### src/rtl/traffic_pkg.sv
// Shared definitions for the intersection road model: lamp encodings,
// monitor error codes, LFSR seeds and the per-street lamp sequence rule.
package traffic_pkg;

  // Lamp vectors are packed as {R, G, Y}
  typedef enum logic [2:0] {
    LAMP_R = 3'b100,
    LAMP_G = 3'b010,
    LAMP_Y = 3'b001
  } lamp_e;

  localparam logic [2:0] ERR_NONE     = 3'd0;
  localparam logic [2:0] ERR_A_ONEHOT = 3'd1;
  localparam logic [2:0] ERR_B_ONEHOT = 3'd2;
  localparam logic [2:0] ERR_BOTH_GO  = 3'd3;
  localparam logic [2:0] ERR_SEQ      = 3'd4;

  localparam logic [4:0] LFSR_SEED_A = 5'b00000;
  localparam logic [4:0] LFSR_SEED_B = 5'b10101;

  // Legal per-street steps: G->G, G->Y, Y->R, R->R, R->G
  function automatic logic lamp_step_ok(input logic [2:0] prev, input logic [2:0] cur);
    logic ok;
    ok = 1'b0;
    case (prev)
      LAMP_G:  ok = (cur == LAMP_G) || (cur == LAMP_Y);
      LAMP_Y:  ok = (cur == LAMP_R);
      LAMP_R:  ok = (cur == LAMP_R) || (cur == LAMP_G);
      default: ok = 1'b0;
    endcase
    return ok;
  endfunction

endpackage

### src/rtl/street_queue.sv
// One street of the road model: pseudo-random arrivals from a 5-bit XNOR
// LFSR, a green-time departure timer and a saturating vehicle queue with a
// sticky overflow flag.
module street_queue
  import traffic_pkg::*;
#(
  parameter int         QW         = 4,
  parameter int         ARR_BITS   = 2,
  parameter int         DEP_CYCLES = 3,
  parameter logic [4:0] SEED       = LFSR_SEED_A
) (
  input  logic          clk,
  input  logic          rst,
  input  logic          i_green,
  output logic [QW-1:0] o_q,
  output logic          o_t,
  output logic          o_ov
);

  localparam int TW = (DEP_CYCLES > 1) ? $clog2(DEP_CYCLES) : 1;
  localparam logic [QW-1:0] QMAX = '1;

  logic [4:0]    r_lfsr;
  logic [TW-1:0] r_timer;
  logic [QW-1:0] r_q;
  logic          r_ov;
  logic          w_arr;
  logic          w_dep;

  // Arrival is decided from the LFSR value before this cycle's shift
  assign w_arr = &r_lfsr[ARR_BITS-1:0];
  assign w_dep = i_green && (r_timer == TW'(DEP_CYCLES - 1));

  // Free-running LFSR; all-zero is a normal state for the XNOR feedback
  always_ff @(posedge clk or posedge rst) begin
    if (rst) r_lfsr <= SEED;
    else     r_lfsr <= {r_lfsr[3:0], ~(r_lfsr[2] ^ r_lfsr[4])};
  end

  // Departure timer counts continuous green and restarts on any non-green
  always_ff @(posedge clk or posedge rst) begin
    if (rst)                   r_timer <= '0;
    else if (!i_green || w_dep) r_timer <= '0;
    else                       r_timer <= r_timer + TW'(1);
  end

  // Queue: a simultaneous arrival and departure cancel, even at 0 or QMAX
  always_ff @(posedge clk or posedge rst) begin
    if (rst) begin
      r_q  <= '0;
      r_ov <= 1'b0;
    end else if (w_arr && !w_dep) begin
      if (r_q == QMAX) r_ov <= 1'b1;
      else             r_q  <= r_q + QW'(1);
    end else if (w_dep && !w_arr && (r_q != '0)) begin
      r_q <= r_q - QW'(1);
    end
  end

  assign o_q  = r_q;
  assign o_t  = (r_q != '0);
  assign o_ov = r_ov;

endmodule

### config.mk
export PLATFORM = ihp-sg13g2
export DESIGN_NAME = street_queue
export DESIGN_NICKNAME = d
export VERILOG_FILES = /design/src/rtl/traffic_pkg.sv /design/src/rtl/street_queue.sv
export SDC_FILE = /design/constraint.sdc
export NUM_CORES = 1
export LEC_CHECK = 0
export BUFFER_PORTS_ARGS = -buffer_cell sg13g2_buf_4
export CAP_MARGIN = 25
export CORE_AREA = 20 20 83 86
export DETAILED_ROUTE_END_ITERATION = 16
export DIE_AREA = 0 0 103 106
export HOLD_SLACK_MARGIN = 0.03
export PLACE_DENSITY = 0.53
export SYNTH_ARGS = -nofsm -noshare
export SYNTH_HDL_FRONTEND = slang
export SYNTH_SLANG_ARGS = --single-unit
### constraint.sdc
create_clock -name clk -period 2.5 [get_ports clk]
set_input_delay 0.5 -clock clk [delete_from_list [all_inputs] [get_ports clk]]
set_output_delay 0.5 -clock clk [all_outputs]
set_load 0.02 [all_outputs]
# --- After elaboration in Yosys (flattened, before gate mapping) ---
# Cells that the tools add are included.
classes:
  add_sub_neg: 3
  n_eq_ne: 3
  reduce_logical: 13
  bitwise: 2
  muxes: 4
ops:
  columns: ["op", "n"]
  rows:
  - ["two-way mux 4 bit", 3]
  - ["AND reduction 2 bit", 3]
  - ["adder 4 x 1 -> 4 bit, second input constant", 1]
  - ["== test 4 bit, second input constant", 1]
  - ["logical AND 1 bit", 4]
  - ["nonzero test 4 bit", 1]
  - ["subtractor 4 x 1 -> 4 bit, second input constant", 1]
  - ["zero test 1 bit", 3]
  - ["adder 2 x 1 -> 2 bit, second input constant", 1]
  - ["== test 2 bit, second input constant", 1]
  - ["two-way mux 2 bit", 1]
  - ["!= test 2 bit, second input constant", 1]
  - ["nonzero test 2 bit", 1]
  - ["logical OR 1 bit", 1]
  - ["NOT 1 bit", 1]
  - ["XOR 1 bit", 1]
word_totals:
  word_cells: 29
  inputBits: 3
  ff_bits: 12

# --- Longest topological paths before layout ---
depth:
  depth_word: 6
  depth_mapped: 5
  ltp_nobuf: 4

# --- Least setup slack after synthesis ---
# OpenSTA, ideal clock, no wires.
synth_path:
  path_type: "in2reg"
  from: "input i_green"
  to: "register r_q[1], in the netlist o_q[1]"
  path_slack_ns: 1.382
  setup_ns: 0.127
  cell_stages: 5
  t_arrival_ns: 0.991
  cell_sequence: "nand3b_1 > buf_4 > or3_1 > a21o_1 > a22oi_1"
synth_between:
  elab_chain_cells: 5
  word_cells_on_any_way: 9
  classes_between: "1 x eq/ne; 1 x mux; 7 x reduce/logical"
synth_lines:
  columns: ["item", "line", "source"]
  rows:
  - ["from (decl)", "street_queue.sv:14", "input logic i_green,"]
  - ["logical AND 1 bit *", "street_queue.sv:32", "assign w_dep = i_green && (r_timer == TW'(DEP_CYCLES - 1));"]
  - ["zero test 1 bit / logical AND 1 bit (equally long branches)", "street_queue.sv:52, street_queue.sv:55", null]
  - ["logical AND 1 bit (on tied branches)", "street_queue.sv:52, street_queue.sv:55", null]
  - ["!= test 2 bit (no line) / nonzero test 2 bit (equally long branches)", null, null]
  - ["AND reduction 2 bit (no line)", null, null]
  - ["to (signal assigned)", "street_queue.sv:54", "else r_q <= r_q + QW'(1);"]
  - ["to (signal assigned)", "street_queue.sv:56", "r_q <= r_q - QW'(1);"]
  - ["to (decl)", "street_queue.sv:25", "logic [QW-1:0] r_q;"]
# Every way passes the cells marked *; elsewhere a longest branch is shown, timed or not.
# A chain may end at the register's enable or synchronous reset.

# --- Worst setup path after layout ---
layout_path:
  from: "register r_q[2], in the netlist o_q[2]"
  to: "output o_t"
layout_between:
  elab_chain_cells: 1
layout_lines:
  columns: ["item", "line", "source"]
  rows:
  - ["nonzero test 4 bit", "street_queue.sv:61", "assign o_t = (r_q != '0);"]
  - ["to (decl)", "street_queue.sv:16", "output logic o_t,"]
# No other way between the ends.

==> reports/results.ini <==
[sta]
fin_worst_skew_ns=0.00679
drv_fanout=0
rsz0062_at_grt=false
tightestPinTransition_ns=0.225
fin_crit_ns=1.33
maxSlewHeadroom_pct=91.0
setup_viol=0
fmax_mhz=751
min_period_over_period_pct=53.2
hold_viol_final=0
drv_slew=0
finalSetupTns_ns=0
setup_ws_ns=1.17

[pwr]
p_per_area_nw_per_um2=397
p_leak_nw=169
vdd_drop_max_mv=1.26

[floorplan]
chipWidth_um=103
core_sq_um=3770
num_rows=16
die_area_sq_um=10900
start_util_pct=27.0
die_h_um=106
ios=9
tap_cells=0

[worst_setup_path]
crit_type=flip-flop to output port
worstSetupEndpointType=output port
cp-start-kind=flip-flop
critical_path_arrival_ns=0.83
endpoint=o_t
critical_path.startpoint=o_q[2]
reg2reg_to=o_q[3]
critPathRequiredTime_ns=2.00
regToRegStartpoint=r_timer[0]
crit_path_max_fanout=8
rrSetupSlack_ns=1.48
worstRegToRegCells=5

[clock_tree]
cts_made_buffers=3
cts_sinks=12
clkTransAtPathRegs_ns=0.07
postCtsSetupRepairBufs=0
clockBufferDepth=2
h-tree-depth=1
cts_resized=0
cts-root-buf=buf_2
clock_latency_ns=0.16
cts_tree=built
cts.hold.buffers_added=0

[final_layout]
fin_nets=73
layout-drive-gt1-share_pct=17.6
n_fill_cell=254
final_cell_mix=dfrbpq_1, buf_4, inv_1
multiInputGateArea_sq_um=363
syn2layout_area_growth_pct=13.3
regArea_sq_um=588
mostFrequentLayoutCell=dfrbpq_1
finalInstanceArea_sq_um=1160
diodes=0

[detailed_routing]
first_pass_iters=4
dr_total_vias=434
drt.antenna.violating_nets=0
wire_per_inst_um=23.6
vias_per_cell=6.38
drc=0
wirelength_mm=1.61
drt_iter0_markers=50

[global_route]
grt_usage_pct=2.24
gr-total-overflow=0
antenna_found_initial=0
grt_pass1_wl_mm=2.66
grt_pass1_vias=474
grt_max_degree=9

[outcome]
run_status=finished clean

[synthesis]
synth.ff_latch_count=12
synth-compound-area-share_pct=11.0
muxShareOfSynthArea_pct=1.78
syn_nets=59
ys_seq_area_share_pct=57.7
synth_comb_area_leader=simple AND/OR/NAND/NOR gates
yosysUniqueCellTypes=21
synth_top_area_cell=dfrbpq_1
synthesis.area_sq_um=1020
synthXorXnorAreaFrac_pct=1.42
synth-simple-area-share_pct=21.4
synthTopCellsByArea=dfrbpq_1, nand3_1, o21ai_1
syn_avg_cell_area_sq_um=18.2
ys_warn_count=1
synth.top_cell.area_share_pct=57.7
syn_inst=56

[flow_run]
drv_cap=0

[place]
place_ws_ns=1.13
placed_cell_area_sq_um=1130
hpwlAfterDp_mm=1.21
portBuffers=8
finalWeightedCongestion=0.485

[hold_path]
hp-class=flip-flop to flip-flop

==> through the flow <==
step / power (mW) / hold slack [ns] / cells / utilization, %
floorplan: 0.355 / 0.184 / 56 / -
global route: 0.480 / 0.224 / 68 / 30.6
detailed placement: 0.405 / 0.192 / 65 / 29.9
finish: 0.459 / 0.208 / 68 / 30.6
global placement: 0.406 / 0.188 / 65 / 29.9
CTS: 0.463 / 0.216 / 68 / 30.6
==> metal layers <==
metal   track usage (%)  wire [um]  vias up
Metal5                0          0        -
Metal3             3.95        836        4
Metal4                0         14        0
Metal1                -          -      228
Metal2             5.20        758      202
==> state kept, by name, summed over array words and instances (netlist names) <==
signal and flops:
r_lfsr 5, o_q 4, o_ov 1, r_timer 2
==> cell families after synthesis <==
family	count (synthesis)
xor+xnor	1
flops	12
buf+inv	9
mux	1
compound gates	11
simple gates	22
==> report_power, final <==
part | internal, mW | switching [mW] | total, mW
clock | 0.0240 | 0.0348 | 0.0589
combinational | 0.0544 | 0.0614 | 0.116
sequential | 0.271 | 0.0129 | 0.284
total | 0.350 | 0.109 | 0.459
==> worst max-delay path, cell delays in order (launching register included) <==
cell      delay (ns)
dfrbpq_1        0.26
or3_2           0.23
nand2b_1        0.09
buf_4           0.09
==> cells in the mapped netlist <==
| cell type | number |
|---|---|
| nand4_1 | 3 |
| and2_1 | 2 |
| dfrbpq_1 | 12 |
| buf_4 | 2 |
| nand2b_1 | 1 |
| or3_1 | 1 |
| a22oi_1 | 3 |
| a21oi_1 | 2 |
| or3_2 | 1 |
| inv_1 | 6 |
| a21o_1 | 2 |
| nand3b_1 | 1 |
| nand3_1 | 4 |
| o21ai_1 | 4 |
| or2_1 | 3 |
| buf_1 | 1 |
| mux2_1 | 1 |
| xnor2_1 | 1 |
| nor3_1 | 2 |
| nand2_1 | 3 |
| or4_1 | 1 |
==> area by class of cell <==
cell class / count / area share [%]
inverter: 6 / 2.83
sequential: 12 / 50.9
clock buffer: 3 / 2.35
multi-input combinational: 35 / 31.4
timing repair buffer: 12 / 12.6
==> worst min-delay path by stage <==
stage	startpoint	end	cells past startpoint
floorplan	r_lfsr[3]	r_lfsr[4]	0
finish	r_lfsr[3]	r_lfsr[4]	0
global route	r_lfsr[1]	r_lfsr[2]	0
CTS	r_lfsr[3]	r_lfsr[4]	0
detailed placement	r_lfsr[3]	r_lfsr[4]	0
global placement	r_lfsr[3]	r_lfsr[4]	0
No activity file was read; power rests on OpenSTA's default activity.
